--- config.mk ---
export PLATFORM = ihp-sg13g2
export DESIGN_NAME = muldiv_seq
export DESIGN_NICKNAME = d
export VERILOG_FILES = /design/src/rtl/muldiv_seq.sv
export SDC_FILE = /design/constraint.sdc
export NUM_CORES = 2
export LEC_CHECK = 0
export ABC_AREA = 1
export ABC_CLOCK_PERIOD_IN_PS = 4800
export BUFFER_PORTS_ARGS = -buffer_cell sg13g2_buf_4
export CORE_MARGIN = 20
export CORE_UTILIZATION = 40
export CTS_CLUSTER_SIZE = 5
export DETAILED_ROUTE_END_ITERATION = 8
export GPL_ROUTABILITY_DRIVEN = 0
export PLACE_DENSITY = 0.64
export SLEW_MARGIN = 20
export SYNTH_ARGS = -nofsm -noshare
export SYNTH_HDL_FRONTEND = slang
export SYNTH_SLANG_ARGS = --single-unit
--- constraint.sdc ---
create_clock -name clk -period 4.8 [get_ports clk]
set_input_delay 0.24 -clock clk [delete_from_list [all_inputs] [get_ports clk]]
set_output_delay 0.24 -clock clk [all_outputs]
set_load 0.01 [all_outputs]
--- src/rtl/muldiv_seq.sv ---
// muldiv_seq: multicycle sequencer for the RV32 M-extension operations
// (MUL/MULH/MULHSU/MULHU/DIV/DIVU/REM/REMU). It sits beside the EX-stage ALU
// and stalls the pipeline until its registered result is ready for writeback.
//
// Ports:
//   clk     rising-edge clock
//   rst     synchronous active-high reset
//   start   EX-stage M-extension instruction valid (sampled only in IDLE)
//   funct3  operation select (000 MUL ... 111 REMU)
//   op_a    rs1 value (dividend / multiplicand)
//   op_b    rs2 value (divisor / multiplier)
//   flush   pipeline flush, kills any operation in flight
//   stall   hold IF/ID/EX registers
//   busy    sequencer is not idle
//   done    one-cycle pulse, result valid for writeback
//   result  registered result, held until the next completion
module muldiv_seq #(
    parameter int XLEN = 32
) (
    input  logic            clk,
    input  logic            rst,
    input  logic            start,
    input  logic [2:0]      funct3,
    input  logic [XLEN-1:0] op_a,
    input  logic [XLEN-1:0] op_b,
    input  logic            flush,
    output logic            stall,
    output logic            busy,
    output logic            done,
    output logic [XLEN-1:0] result
);

    typedef enum logic [1:0] {IDLE, MUL, DIV, DONE} state_t;

    state_t          state;
    state_t          state_next;
    logic [1:0]      op_q;
    logic [XLEN-1:0] a_q;
    logic [XLEN-1:0] b_q;
    logic [XLEN-1:0] quot_q;
    logic [XLEN-1:0] rem_q;
    logic [4:0]      count;
    logic            neg_quot_q;
    logic            neg_rem_q;

    logic            accept;
    logic            signed_div;
    logic            a_neg;
    logic            b_neg;
    logic            div_zero;
    logic            div_ovf;
    logic            special;
    logic [XLEN-1:0] a_mag;
    logic [XLEN-1:0] b_mag;
    logic [XLEN-1:0] special_result;

    logic              a_sext;
    logic              b_sext;
    logic [2*XLEN-1:0] mul_a;
    logic [2*XLEN-1:0] mul_b;
    logic [2*XLEN-1:0] product;

    logic [XLEN:0]   rem_shift;
    logic [XLEN:0]   diff;
    logic [XLEN-1:0] quot_step;
    logic [XLEN-1:0] rem_step;
    logic [XLEN-1:0] quot_fix;
    logic [XLEN-1:0] rem_fix;
    logic [XLEN-1:0] div_result;

    assign accept = (state == IDLE) && start && !flush;
    assign stall  = accept || (state == MUL) || (state == DIV);
    assign busy   = (state != IDLE);
    // A flush on the done cycle suppresses the writeback pulse.
    assign done   = (state == DONE) && !flush;

    // Operand classification for the divide family; funct3[0]=0 means signed.
    assign signed_div = ~funct3[0];
    assign a_neg      = signed_div & op_a[XLEN-1];
    assign b_neg      = signed_div & op_b[XLEN-1];
    assign a_mag      = a_neg ? -op_a : op_a;
    assign b_mag      = b_neg ? -op_b : op_b;
    assign div_zero   = (op_b == '0);
    assign div_ovf    = signed_div && (op_a == {1'b1, {(XLEN-1){1'b0}}}) && (op_b == '1);
    assign special    = funct3[2] & (div_zero | div_ovf);

    // RISC-V defined results for divide-by-zero and signed overflow.
    always_comb begin
        special_result = '0;
        if (div_zero) begin
            special_result = funct3[1] ? op_a : '1;
        end else begin
            special_result = funct3[1] ? '0 : op_a;
        end
    end

    // Sign-extending straight to 64 bits gives the same low 64 product bits
    // as a 33x33 signed multiply, so no wider result is needed.
    assign a_sext  = (op_q == 2'b01) || (op_q == 2'b10);
    assign b_sext  = (op_q == 2'b01);
    assign mul_a   = {{XLEN{a_sext & a_q[XLEN-1]}}, a_q};
    assign mul_b   = {{XLEN{b_sext & b_q[XLEN-1]}}, b_q};
    assign product = mul_a * mul_b;

    // One restoring step: the dividend shifts out of quot_q MSB-first while
    // quotient bits shift in at the bottom.
    assign rem_shift  = {rem_q, quot_q[XLEN-1]};
    assign diff       = rem_shift - {1'b0, b_q};
    assign quot_step  = {quot_q[XLEN-2:0], ~diff[XLEN]};
    assign rem_step   = diff[XLEN] ? rem_shift[XLEN-1:0] : diff[XLEN-1:0];
    assign quot_fix   = neg_quot_q ? -quot_step : quot_step;
    assign rem_fix    = neg_rem_q ? -rem_step : rem_step;
    assign div_result = op_q[1] ? rem_fix : quot_fix;

    // State register.
    always_ff @(posedge clk) begin
        if (rst) begin
            state <= IDLE;
        end else begin
            state <= state_next;
        end
    end

    // Next-state logic; flush overrides every transition.
    always_comb begin
        state_next = state;
        case (state)
            IDLE: begin
                if (accept) begin
                    if (!funct3[2]) begin
                        state_next = MUL;
                    end else if (special) begin
                        state_next = DONE;
                    end else begin
                        state_next = DIV;
                    end
                end
            end
            MUL:     state_next = DONE;
            DIV:     if (count == 5'd31) state_next = DONE;
            DONE:    state_next = IDLE;
            default: state_next = IDLE;
        endcase
        if (flush) begin
            state_next = IDLE;
        end
    end

    // Datapath: operand capture, divide iteration and result register.
    always_ff @(posedge clk) begin
        if (rst) begin
            op_q       <= '0;
            a_q        <= '0;
            b_q        <= '0;
            quot_q     <= '0;
            rem_q      <= '0;
            count      <= '0;
            neg_quot_q <= 1'b0;
            neg_rem_q  <= 1'b0;
            result     <= '0;
        end else if (flush) begin
            count <= '0;
        end else begin
            case (state)
                IDLE: begin
                    if (start) begin
                        op_q       <= funct3[1:0];
                        a_q        <= op_a;
                        b_q        <= funct3[2] ? b_mag : op_b;
                        quot_q     <= a_mag;
                        rem_q      <= '0;
                        count      <= '0;
                        neg_quot_q <= a_neg ^ b_neg;
                        neg_rem_q  <= a_neg;
                        if (special) begin
                            result <= special_result;
                        end
                    end
                end
                MUL: begin
                    result <= (op_q == 2'b00) ? product[XLEN-1:0] : product[2*XLEN-1:XLEN];
                end
                DIV: begin
                    quot_q <= quot_step;
                    rem_q  <= rem_step;
                    count  <= count + 5'd1;
                    if (count == 5'd31) begin
                        result <= div_result;
                    end
                end
                default: begin
                end
            endcase
        end
    end

endmodule

--- ihp-sg13g2_excerpts/config.mk ---
# Excerpt of ihp-sg13g2/config.mk
# The design's config.mk overrides what is set with ?=.
export DONT_USE_CELLS += \
sg13g2_lgcp_1 \
sg13g2_sighold \
sg13g2_slgcp_1 \
sg13g2_dfrbp_2
export MIN_ROUTING_LAYER    ?= Metal2
export MAX_ROUTING_LAYER    ?= Metal5
--- ihp-sg13g2_excerpts/tech.lef ---
# Excerpt of ihp-sg13g2/lef/sg13g2_tech.lef
LAYER Metal2
  TYPE ROUTING ;
  DIRECTION VERTICAL ;
  PITCH 0.48 ;
  WIDTH 0.20 ;
END Metal2
LAYER Metal3
  TYPE ROUTING ;
  DIRECTION HORIZONTAL ;
  PITCH 0.42 ;
  WIDTH 0.20 ;
END Metal3
LAYER Metal4
  TYPE ROUTING ;
  DIRECTION VERTICAL ;
  PITCH 0.48 ;
  WIDTH 0.20 ;
END Metal4
LAYER Metal5
  TYPE ROUTING ;
  DIRECTION HORIZONTAL ;
  PITCH 0.42 ;
  WIDTH 0.20 ;
END Metal5
# Excerpt of ihp-sg13g2/lef/sg13g2_stdcell.lef
SITE CoreSite
  CLASS CORE ;
  SIZE 0.48 BY 3.78 ;
END CoreSite
--- ihp-sg13g2_excerpts/setRC.tcl ---
# Excerpt of ihp-sg13g2/setRC.tcl
# kohm/um and pF/um, for estimates until the routed wires are extracted.
set_layer_rc -layer Metal2 -resistance 2.53519E-03 -capacitance 1.69121E-04
set_layer_rc -layer Metal3 -resistance 1.54329E-03 -capacitance 1.82832E-04
set_layer_rc -layer Metal4 -resistance 6.31424E-04 -capacitance 1.66454E-04
set_layer_rc -layer Metal5 -resistance 6.84051E-04 -capacitance 8.57431E-05
set_wire_rc -signal -resistance 2.07259E-03 -capacitance 1.73072E-04
set_wire_rc -clock -resistance 2.48603E-03 -capacitance 1.44812E-04
--- ihp-sg13g2_excerpts/cells.lib ---
/* An excerpt, not the whole library; the values are those that the flow read. It holds, for a
   selection of cell families, the type with the most instances after synthesis. Some cells of the
   worst setup path after layout are included. Some of that path's arcs have their delay table, in
   full. Where several tables fit an arc's edges, the slowest sets its delay; tables that set no
   delay on this path are left out. Everything else is left out. */
/* ihp-sg13g2/lib/sg13g2_stdcell_typ_1p20V_25C.lib */
library (sg13g2_stdcell_typ_1p20V_25C) {
  delay_model : table_lookup;
  capacitive_load_unit (1,pf);
  leakage_power_unit : "1pW";
  time_unit : "1ns";
  voltage_unit : "1V";
  nom_temperature : 25;
  nom_voltage : 1.2;
  operating_conditions (sg13g2_stdcell_typ_1p20V_25C) {
    process : 1;
    temperature : 25;
    voltage : 1.2;
  }
  lu_table_template (TIMING_DELAY_7x7ds1) {
    variable_1 : input_net_transition;
    variable_2 : total_output_net_capacitance;
  }
  cell (sg13g2_a21oi_2) {
    area : 14.5152;
    pin (Y) {
      direction : "output";
      function : "!((A1*A2)+B1)";
      max_capacitance : 0.6;
      timing () {
        related_pin : "B1";
        timing_sense : negative_unate;
        timing_type : combinational;
        when : "(A1 * !A2)";
        cell_rise (TIMING_DELAY_7x7ds1) {
          index_1 ("0.0186, 0.0966, 0.174, 0.3294, 0.6408, 1.263, 2.5074");
          index_2 ("0.001, 0.0468, 0.078, 0.1296, 0.216, 0.36, 0.6");
          values ( \
            "0.0401992, 0.177198, 0.267732, 0.416975, 0.666553, 1.08196, 1.77466", \
            "0.0660543, 0.212434, 0.303201, 0.452871, 0.702881, 1.11871, 1.81278", \
            "0.0811689, 0.246335, 0.338157, 0.487712, 0.737717, 1.15453, 1.84717", \
            "0.101726, 0.305888, 0.406276, 0.560024, 0.810386, 1.22611, 1.91903", \
            "0.129708, 0.396979, 0.519972, 0.694218, 0.957056, 1.37613, 2.06865", \
            "0.166471, 0.522301, 0.680492, 0.899651, 1.20706, 1.66057, 2.36242", \
            "0.214104, 0.6855, 0.900527, 1.18816, 1.58371, 2.13, 2.91472" \
          );
        }
      }
    }
    pin (A1) {
      direction : "input";
      capacitance : 0.00581304;
    }
    pin (A2) {
      direction : "input";
      capacitance : 0.00608028;
    }
    pin (B1) {
      direction : "input";
      capacitance : 0.00564011;
    }
  }
  cell (sg13g2_buf_1) {
    area : 7.2576;
    pin (X) {
      direction : "output";
      function : "A";
      max_capacitance : 0.3;
      timing () {
        related_pin : "A";
        timing_sense : positive_unate;
        timing_type : combinational;
        cell_rise (TIMING_DELAY_7x7ds1) {
          index_1 ("0.0186, 0.0966, 0.174, 0.3294, 0.6408, 1.263, 2.5074");
          index_2 ("0.001, 0.0234, 0.039, 0.0648, 0.108, 0.18, 0.3");
          values ( \
            "0.0497009, 0.115315, 0.158891, 0.230819, 0.350969, 0.551218, 0.884669", \
            "0.0829743, 0.149228, 0.192875, 0.26469, 0.385024, 0.585176, 0.91895", \
            "0.103788, 0.170779, 0.214343, 0.286279, 0.406452, 0.606907, 0.940268", \
            "0.132908, 0.202704, 0.246186, 0.317797, 0.437829, 0.63809, 0.971759", \
            "0.172056, 0.249008, 0.292117, 0.363637, 0.483223, 0.683356, 1.01661", \
            "0.224761, 0.315172, 0.358203, 0.429152, 0.5489, 0.747993, 1.08054", \
            "0.295565, 0.406667, 0.45348, 0.525325, 0.64542, 0.845755, 1.1786" \
          );
        }
      }
    }
    pin (A) {
      direction : "input";
      capacitance : 0.00226339;
    }
  }
  cell (sg13g2_inv_1) {
    area : 5.4432;
    cell_leakage_power : 63.0032;
    pin (Y) {
      direction : "output";
      function : "!(A)";
      max_capacitance : 0.3;
    }
    pin (A) {
      direction : "input";
      capacitance : 0.00286745;
    }
  }
  cell (sg13g2_nand2_1) {
    area : 7.2576;
    cell_leakage_power : 81.2456;
    pin (Y) {
      direction : "output";
      function : "!(A*B)";
      max_capacitance : 0.3;
    }
    pin (A) {
      direction : "input";
      capacitance : 0.00288593;
    }
    pin (B) {
      direction : "input";
      capacitance : 0.00297812;
    }
  }
  cell (sg13g2_xor2_1) {
    area : 14.5152;
    cell_leakage_power : 184.817;
    pin (X) {
      direction : "output";
      function : "(A^B)";
      max_capacitance : 0.3;
    }
    pin (A) {
      direction : "input";
      capacitance : 0.00574527;
    }
    pin (B) {
      direction : "input";
      capacitance : 0.00513561;
    }
  }
}
# Yosys cells after proc, flatten, opt, wreduce, memory -nomap -nowiden
# Cells that the tools add are included.
# W data, S select, Z words.
[totals]
latch_bits = 0
romBits = 0
out_inout_bits = 35
ramBits = 0
memories = 0
regBits = 171
wordCells = 86
[classes]
order_cmp = 0
shifts = 0
div = 0
addsub = 6
n_reduce_logical = 21
n_mux = 26
multipliers = 1
bitwise_logic = 10
n_eq_ne = 12
[op_table]
columns = ["op", "count"]
rows = [
  ["$mux W32", 16],
  ["$neg A32 Y32", 4],
  ["$pmux W32 S2", 2],
  ["$pmux W32 S3", 1],
  ["$eq A32 B32 Y1 const B", 2],
  ["$mul A33 B33 Y64", 1],
  ["$sub A33 B32 Y33", 1],
  ["$logic_not A32 Y1", 1],
  ["$pmux W5 S2", 1],
  ["$pmux W2 S4", 1],
  ["$eq A2 B2 Y1 const B", 3],
  ["$mux W2", 3],
  ["$ne A2 B2 Y1 const B", 3],
  ["$reduce_and A3 Y1", 2],
  ["$add A5 B1 Y5 const B", 1],
  ["$and A1 B1 Y1", 5],
  ["$eq A5 B5 Y1 const B", 1],
  ["$logic_and A1 B1 Y1", 5],
  ["$mux W5", 1],
  ["$reduce_and A5 Y1", 1],
  ["$eq A2 B1 Y1 const B", 2],
  ["$logic_not A2 Y1", 2],
  ["$reduce_and A2 Y1", 2],
  ["$reduce_bool A2 Y1", 2],
  ["other kinds (9)", 13],
]

# Logic depth before layout (Yosys ltp)
[logic_depth]
word_depth = 9
ltp_mapped = 80
mapped_depth_nobuf = 74

# Least setup slack after synthesis
# Ideal clock, no wire load.
[synth_path]
path_kind = "register to register"
start = "register b_q[0]"
end = "register result[29]"
path_stages_with_launch = 62
required_time_ps = 4682
path_buffers = 9
path_slack_ps = -47
setup_ps = 118
t_arrival_ps = 4729
cell_sequence = "dfrbpq_1 buf_16 buf_8 nor2b_1 nor2_2 a21oi_2 a21oi_2 a21oi_2 a21oi_2 a21oi_2 a21oi_1 a21oi_2 a21oi_2 o21ai_1 nand2b_1 nand3_1 nand3_1 nand2_2 (+26 left out) nor3_2 nand4_1 nor3_2 nand4_1 buf_4 nor3_1 buf_4 nand4_1 nand2_1 nand3_1 nor3_1 buf_8 nand3_1 a21oi_1 nor2b_1 o21ai_1 nor2b_2 nor2b_2"
[synth_between]
elab_chain_len = 7
elab_cells_between_ends = 12
classes_between = "add/sub: 3; mul: 1; mux: 7; bitwise: 1"
[synth_rtl]
columns = ["element", "line_no", "text"]
rows = [
  ["start: declaration", "39", "logic [XLEN-1:0] b_q;"],
  ["start signal: assignment", "169", "b_q <= funct3[2] ? b_mag : op_b;"],
  ["$sub A33 B32 Y33", "108", "assign diff = rem_shift - {1'b0, b_q};"],
  ["$mux W32 or $not A1 Y1 (tied branches)", "110, 109", ""],
  ["$neg A32 Y32 (on tied branches)", "112, 111", ""],
  ["$mux W32 (on tied branches)", "112, 111", ""],
  ["$mux W32", "113", "assign div_result = op_q[1] ? rem_fix : quot_fix;"],
  ["$mux W32", "187", "if (count == 5'd31) begin"],
  ["$pmux W32 S3 (*)", "164", "case (state)"],
  ["end signal: assignment", "176", "result <= special_result;"],
  ["end signal: assignment", "181", "result <= (op_q == 2'b00) ? product[XLEN-1:0] : product[2*XLEN-1:XLEN];"],
  ["end signal: assignment", "188", "result <= div_result;"],
  ["end: declaration", "30", "output logic [XLEN-1:0] result"],
]
# Mark *: on every way between the ends. The rest lies on a longest branch, timed or not. The select of a mux whose other input is x is not followed.
# A chain may end at the register's enable or synchronous reset.

# Worst setup path in the final report
[layout_path]
start = "register b_q[1]"
end = "register result[30]"
# Same word-level chain as after synthesis.

# Cells and area after synthesis, for the excerpt's cell types
[synth_cell_usage]
columns = ["cell", "count", "area_um2"]
rows = [
  ["nand2_1", 1771, 12853.2],
  ["xor2_1", 1310, 19014.9],
  ["inv_1", 979, 5328.9],
  ["buf_1", 241, 1749.1],
  ["a21oi_2", 30, 435.5],
  ["other types (31)", 5542, 65453.2],
  ["total", 9873, 104834.8],
]

# Slew, load and delay along the final worst setup path
# With extracted wires. A load is pins plus wire; the timer also models wire resistance, so a delay can differ from the table's value at that load.
[layout_path_start]
path_kind = "register to register"
launch_clk_at_ns = 0.3332
[layout_path_arcs]
columns = ["cell", "arc", "edges", "wire_delay_in_ns", "input_transition_ns", "fanout", "output_load_pF", "cell_delay_ns"]
rows = [
  ["dfrbpq_2", "CLK->Q", "rise->rise", 0.0000, 0.0203, 3, 0.0174, 0.1939],
  ["buf_8", "A->X", "rise->rise", 0.0002, 0.0480, 3, 0.0320, 0.0820],
  ["xor2_1", "B->X", "rise->rise", 0.0012, 0.0297, 2, 0.0140, 0.1543],
  ["nor2_2", "A->Y", "rise->fall", 0.0002, 0.1400, 1, 0.0070, 0.0703],
  ["a21oi_2", "B1->Y", "fall->rise", 0.0001, 0.0436, 2, 0.0130, 0.0851],
  ["a21oi_2", "A2->Y", "rise->fall", 0.0002, 0.0796, 2, 0.0110, 0.0855],
  ["a21oi_2", "A2->Y", "fall->rise", 0.0001, 0.0551, 2, 0.0109, 0.0936],
  ["a21oi_2", "A1->Y", "rise->fall", 0.0002, 0.0718, 2, 0.0204, 0.1001],
  ["a21oi_2", "A2->Y", "fall->rise", 0.0005, 0.0814, 2, 0.0149, 0.1154],
  ["a21oi_2", "A2->Y", "rise->fall", 0.0001, 0.0892, 2, 0.0122, 0.0919],
  ["a21oi_2", "A1->Y", "fall->rise", 0.0002, 0.0598, 2, 0.0146, 0.0970],
  ["buf_2", "A->X", "rise->rise", 0.0002, 0.0881, 1, 0.0077, 0.0998],
  ["(+41 left out)", "--", "--", "--", "--", "--", "--", "--"],
  ["nand2_1", "A->Y", "fall->rise", 0.0001, 0.1374, 2, 0.0066, 0.0738],
  ["nand3_1", "A->Y", "rise->fall", 0.0000, 0.0569, 1, 0.0075, 0.0975],
  ["nor3_2", "C->Y", "fall->rise", 0.0001, 0.0874, 3, 0.0123, 0.1193],
  ["buf_1", "A->X", "rise->rise", 0.0001, 0.1168, 2, 0.0066, 0.1049],
  ["buf_1", "A->X", "rise->rise", 0.0001, 0.0388, 1, 0.0044, 0.0682],
  ["nand3_1", "B->Y", "rise->fall", 0.0000, 0.0280, 2, 0.0087, 0.1036],
  ["nand3_1", "A->Y", "fall->rise", 0.0000, 0.0989, 1, 0.0040, 0.0609],
  ["nand2_1", "A->Y", "rise->fall", 0.0000, 0.0474, 1, 0.0036, 0.0505],
  ["o21ai_1", "A2->Y", "fall->rise", 0.0000, 0.0486, 1, 0.0120, 0.1483],
  ["nand2_1", "A->Y", "rise->fall", 0.0002, 0.1498, 1, 0.0109, 0.1185],
  ["nor2b_2", "B_N->Y", "fall->fall", 0.0003, 0.0928, 1, 0.0077, 0.1139],
  ["nor2_2", "B->Y", "fall->rise", 0.0001, 0.0310, 1, 0.0030, 0.0405],
]
[layout_capture]
t_arrival_ns = 6.1795
required_time_ns = 5.0167
path_slack_ns = -1.1627

==> flow_metrics.py <==
metrics = {
    "placed_design": {
        "portBuffers": 105,
        "dp_hpwl_mm": 260,
        "dp_cells": 13363,
        "post-place-ws_ns": -0.845,
    },
    "synthesis": {
        "ys_types": 36,
        "syn_inst": 9873,
        "synth_seq_cells": 171,
        "syn_avg_cell_area_sq_um": 10.6,
        "yosysSeqAreaShare_pct": 7.99,
        "yosys_most_used_dff": "dfrbpq_1",
        "yosys_warnings": 1,
        "synth_area_sq_um": 105000,
    },
    "clock_network": {
        "cts_sinks": 171,
        "numCtsBuffers": 49,
        "clk_latency_ns": 0.34,
        "cts_tree": "done",
        "cts_buffer_depth": 3,
        "htree_levels": 5,
        "cts-root-buf": "buf_16",
        "clk_pin_slew_ns": 0.02,
    },
    "worst_setup_path": {
        "critPathKind": "flop to flop",
        "start_kind": "flop",
        "cp.depth": 64,
        "worst-path-max-fanout": 3,
        "worst-path-buf-inv": 37,
        "critPathTopFamily": "buffers and inverters",
        "crit_path_frequent_cell": "buf_1",
        "cp_data_required_time_ns": 5.02,
        "cp-end-kind": "flop",
        "crit_path_top_delay_cell": "nand4_1",
        "critPathMaxStageDelay_ns": 0.20,
        "r2r_cells": 64,
        "critPathArrivalTime_ns": 6.18,
    },
    "global_route": {
        "grt.total_usage_pct": 12.8,
        "grt_pass1_wl_mm": 473,
        "grt_max_degree": 17,
        "grt-ovfl-total": 0,
        "grt_antenna_before_repair": 0,
        "grt_pass1_vias": 70698,
    },
    "hold_path": {
        "holdCritPathClass": "primary input to flop",
        "hold_depth": 3,
    },
    "pwr": {
        "worst_ir_drop_vdd_uv": 7650,
        "power_density_nw_per_um2": 80.7,
        "leakage_nw": 8210,
    },
    "layout": {
        "syn2layout_area_growth_pct": 33.0,
        "regArea_sq_um": 8400,
        "final_util_pct": 53.8,
        "final_layout_size_suffix_gt1_share_pct": 7.86,
        "instances_no_fill": 14002,
        "n_fill_cell": 15743,
        "multi_input_area_sq_um": 83900,
        "nets": 14063,
    },
    "timing": {
        "grt_setup_unrepaired": "yes",
        "fin_ws_ns": -1.16,
        "tightest_slew_ns": 0.859,
        "finalMaxSlewViolations": 0,
        "fmax_mhz": 168,
        "hold_ws_ns": 0.149,
        "clock-skew-final_ns": 0.0526,
        "drv_fanout": 1,
        "fin_crit_ns": 5.96,
        "setup_viol": 30,
        "fin_crit_sh_pct": 124,
        "hold_viol": 0,
        "slew_headroom_pct": 65.8,
    },
    "die": {
        "ios": 106,
        "die_x_um": 552,
        "die_h_um": 552,
        "dieArea_sq_um": 305000,
        "core.rowCount": 134,
        "core-area_sq_um": 259000,
        "n_tap_cell": 0,
        "start_util_pct": 40.5,
    },
    "routing": {
        "wl_metal3_mm": 128,
        "wl_metal4_mm": 29.7,
        "first_iter_violations": 5006,
        "wirelength_metal2_mm": 151,
        "vias": 75668,
        "avgViaCountPerCell": 5.40,
        "antenna_left": 0,
        "first_pass_iters": 5,
        "drcViolationCount": 0,
        "wl_per_cell_um": 22.1,
        "wl_mm": 309,
    },
    "outcome": {
        "run_status": "finished, violations left",
        "violations": "max-fanout violations, negative setup slack",
    },
    "flow_run": {
        "maxCapViolCount": 0,
    },
}
==> cells in the final DEF, fill, tap and decap left out, types with 3 or more instances in the layout <==
| cell type | synthesis | final |
|---|---|---|
| xnor2_1 | 892 | 892 |
| nand2_2 | 210 | 261 |
| nor2b_2 | 5 | 12 |
| nor2_1 | 768 | 756 |
| o21ai_1 | 557 | 557 |
| nand2_1 | 1771 | 1720 |
| buf_2 | 168 | 226 |
| inv_2 | 26 | 37 |
| nor4_1 | 6 | 6 |
| nor3_2 | 5 | 13 |
| tiehi | 1 | 171 |
| nand2b_2 | 13 | 13 |
| buf_1 | 241 | 3865 |
| nand3b_1 | 53 | 53 |
| a22oi_1 | 81 | 81 |
| inv_4 | 9 | 9 |
| a221oi_1 | 17 | 17 |
| inv_1 | 979 | 979 |
| nor2b_1 | 183 | 176 |
| nor3_1 | 54 | 46 |
| and2_1 | 345 | 344 |
| or2_1 | 14 | 14 |
| nor2_2 | 16 | 28 |
| nand4_1 | 21 | 21 |
| nand2b_1 | 307 | 307 |
| buf_4 | 47 | 173 |
| xor2_1 | 1310 | 1310 |
| buf_16 | 46 | 83 |
| dlygate4sd3_1 | 0 | 9 |
| dfrbpq_1 | 171 | 158 |
| a21oi_1 | 886 | 840 |
| and3_1 | 3 | 3 |
| dfrbpq_2 | 0 | 13 |
| a21oi_2 | 30 | 76 |
| buf_8 | 62 | 155 |
| nand3_1 | 282 | 282 |
| a21o_1 | 293 | 293 |
==> state kept, by name, indices dropped and copies added, names as in the netlist <==
register    flops
b_q            32
count           5
result         32
rem_q          32
op_q            2
neg_quot_q      1
a_q            32
state           2
quot_q         32
neg_rem_q       1
==> path summary, 6_finish.rpt <==
kind         slack (ns)                      end                  start
max               -1.16  result[30]$_SDFFE_PP0P_    b_q[1]$_SDFFE_PP0P_
min                0.15    state[1]$_SDFFE_PP0P_              funct3[2]
max reg2reg       -1.16  result[30]$_SDFFE_PP0P_    b_q[1]$_SDFFE_PP0P_
min reg2reg        0.29    count[4]$_SDFFE_PP0P_  count[4]$_SDFFE_PP0P_
==> logic make-up after synthesis <==
| kind of cell | Yosys count | synth area share [%] |
|---|---|---|
| flip-flops | 171 | 7.99 |
| buffers and inverters | 1579 | 12.5 |
| other | 1 | 0.00692 |
| AND/OR/NAND/NOR | 4056 | 31.5 |
| AO/OA/AOI/OAI | 1864 | 17.5 |
| XOR/XNOR | 2202 | 30.5 |
==> repair_timing <==
item / 4_1_cts / 5_1_grt
endpoints found under the hold margin: 0 / 9
setup buffers: 598 / 106
hold buffers: 0 / 9
pin swaps: 216 / 105
gates cloned: 0 / 0
gates resized for setup: 182 / 75
endpoints found under the setup margin: 30 / 46
==> stage by stage <==
step           setup TNS, ns  total power [mW]  instance area (sq um)
4_1_cts               -11.23              11.1                 139000
5_1_grt               -33.78              12.0                 139000
6_report              -20.47              11.2                 139000
3_5_place_dp          -16.37              8.60                 132000
3_3_place_gp          -11.49              8.43                 132000
2_1_floorplan              0              5.94                 106000
==> tightest hold or removal path, cell delays in order <==
cell and delay (ns):
buf_4 0.07, inv_1 0.04, a21oi_1 0.06
==> where the power goes <==
part | switching, mW | internal, mW | total (mW)
registers | 0.0484 | 2.01 | 2.06
clock network | 0.660 | 1.49 | 2.16
logic | 3.86 | 3.17 | 7.03
total | 4.57 | 6.67 | 11.2
==> Yosys cell counts (62+ instances only) <==
library cell  number  area (sq um)
nand2_1         1771         12900
nor2_1           768          5570
o21ai_1          557          5050
buf_1            241          1750
xor2_1          1310         19000
dfrbpq_1         171          8380
buf_8             62          1460
inv_1            979          5330
a22oi_1           81           879
buf_2            168          1520
xnor2_1          892         12900
a21oi_1          886          8040
nand2b_1         307          2790
and2_1           345          3130
nand3_1          282          2560
nand2_2          210          2290
a21o_1           293          3720
nor2b_1          183          1660
==> routing by layer <==
metal,vias to the layer above,GRT usage [%],share of wire [%]
Metal1,38973,-,-
Metal2,33009,31.2,49
Metal3,3605,19.4,41
Metal4,81,1.67,9.6
Metal5,-,0.0896,0.33
==> cell type report <==
class                      count  area share (%)
tie                          171           0.890
inverter                    1015            4.06
timing repair buffer        4462            27.2
clock inverter                11          0.0429
multi-input combinational   8122            60.2
sequential                   171            6.03
antenna                        1         0.00390
clock buffer                  49            1.59
(Power assumes the default switching activity.)
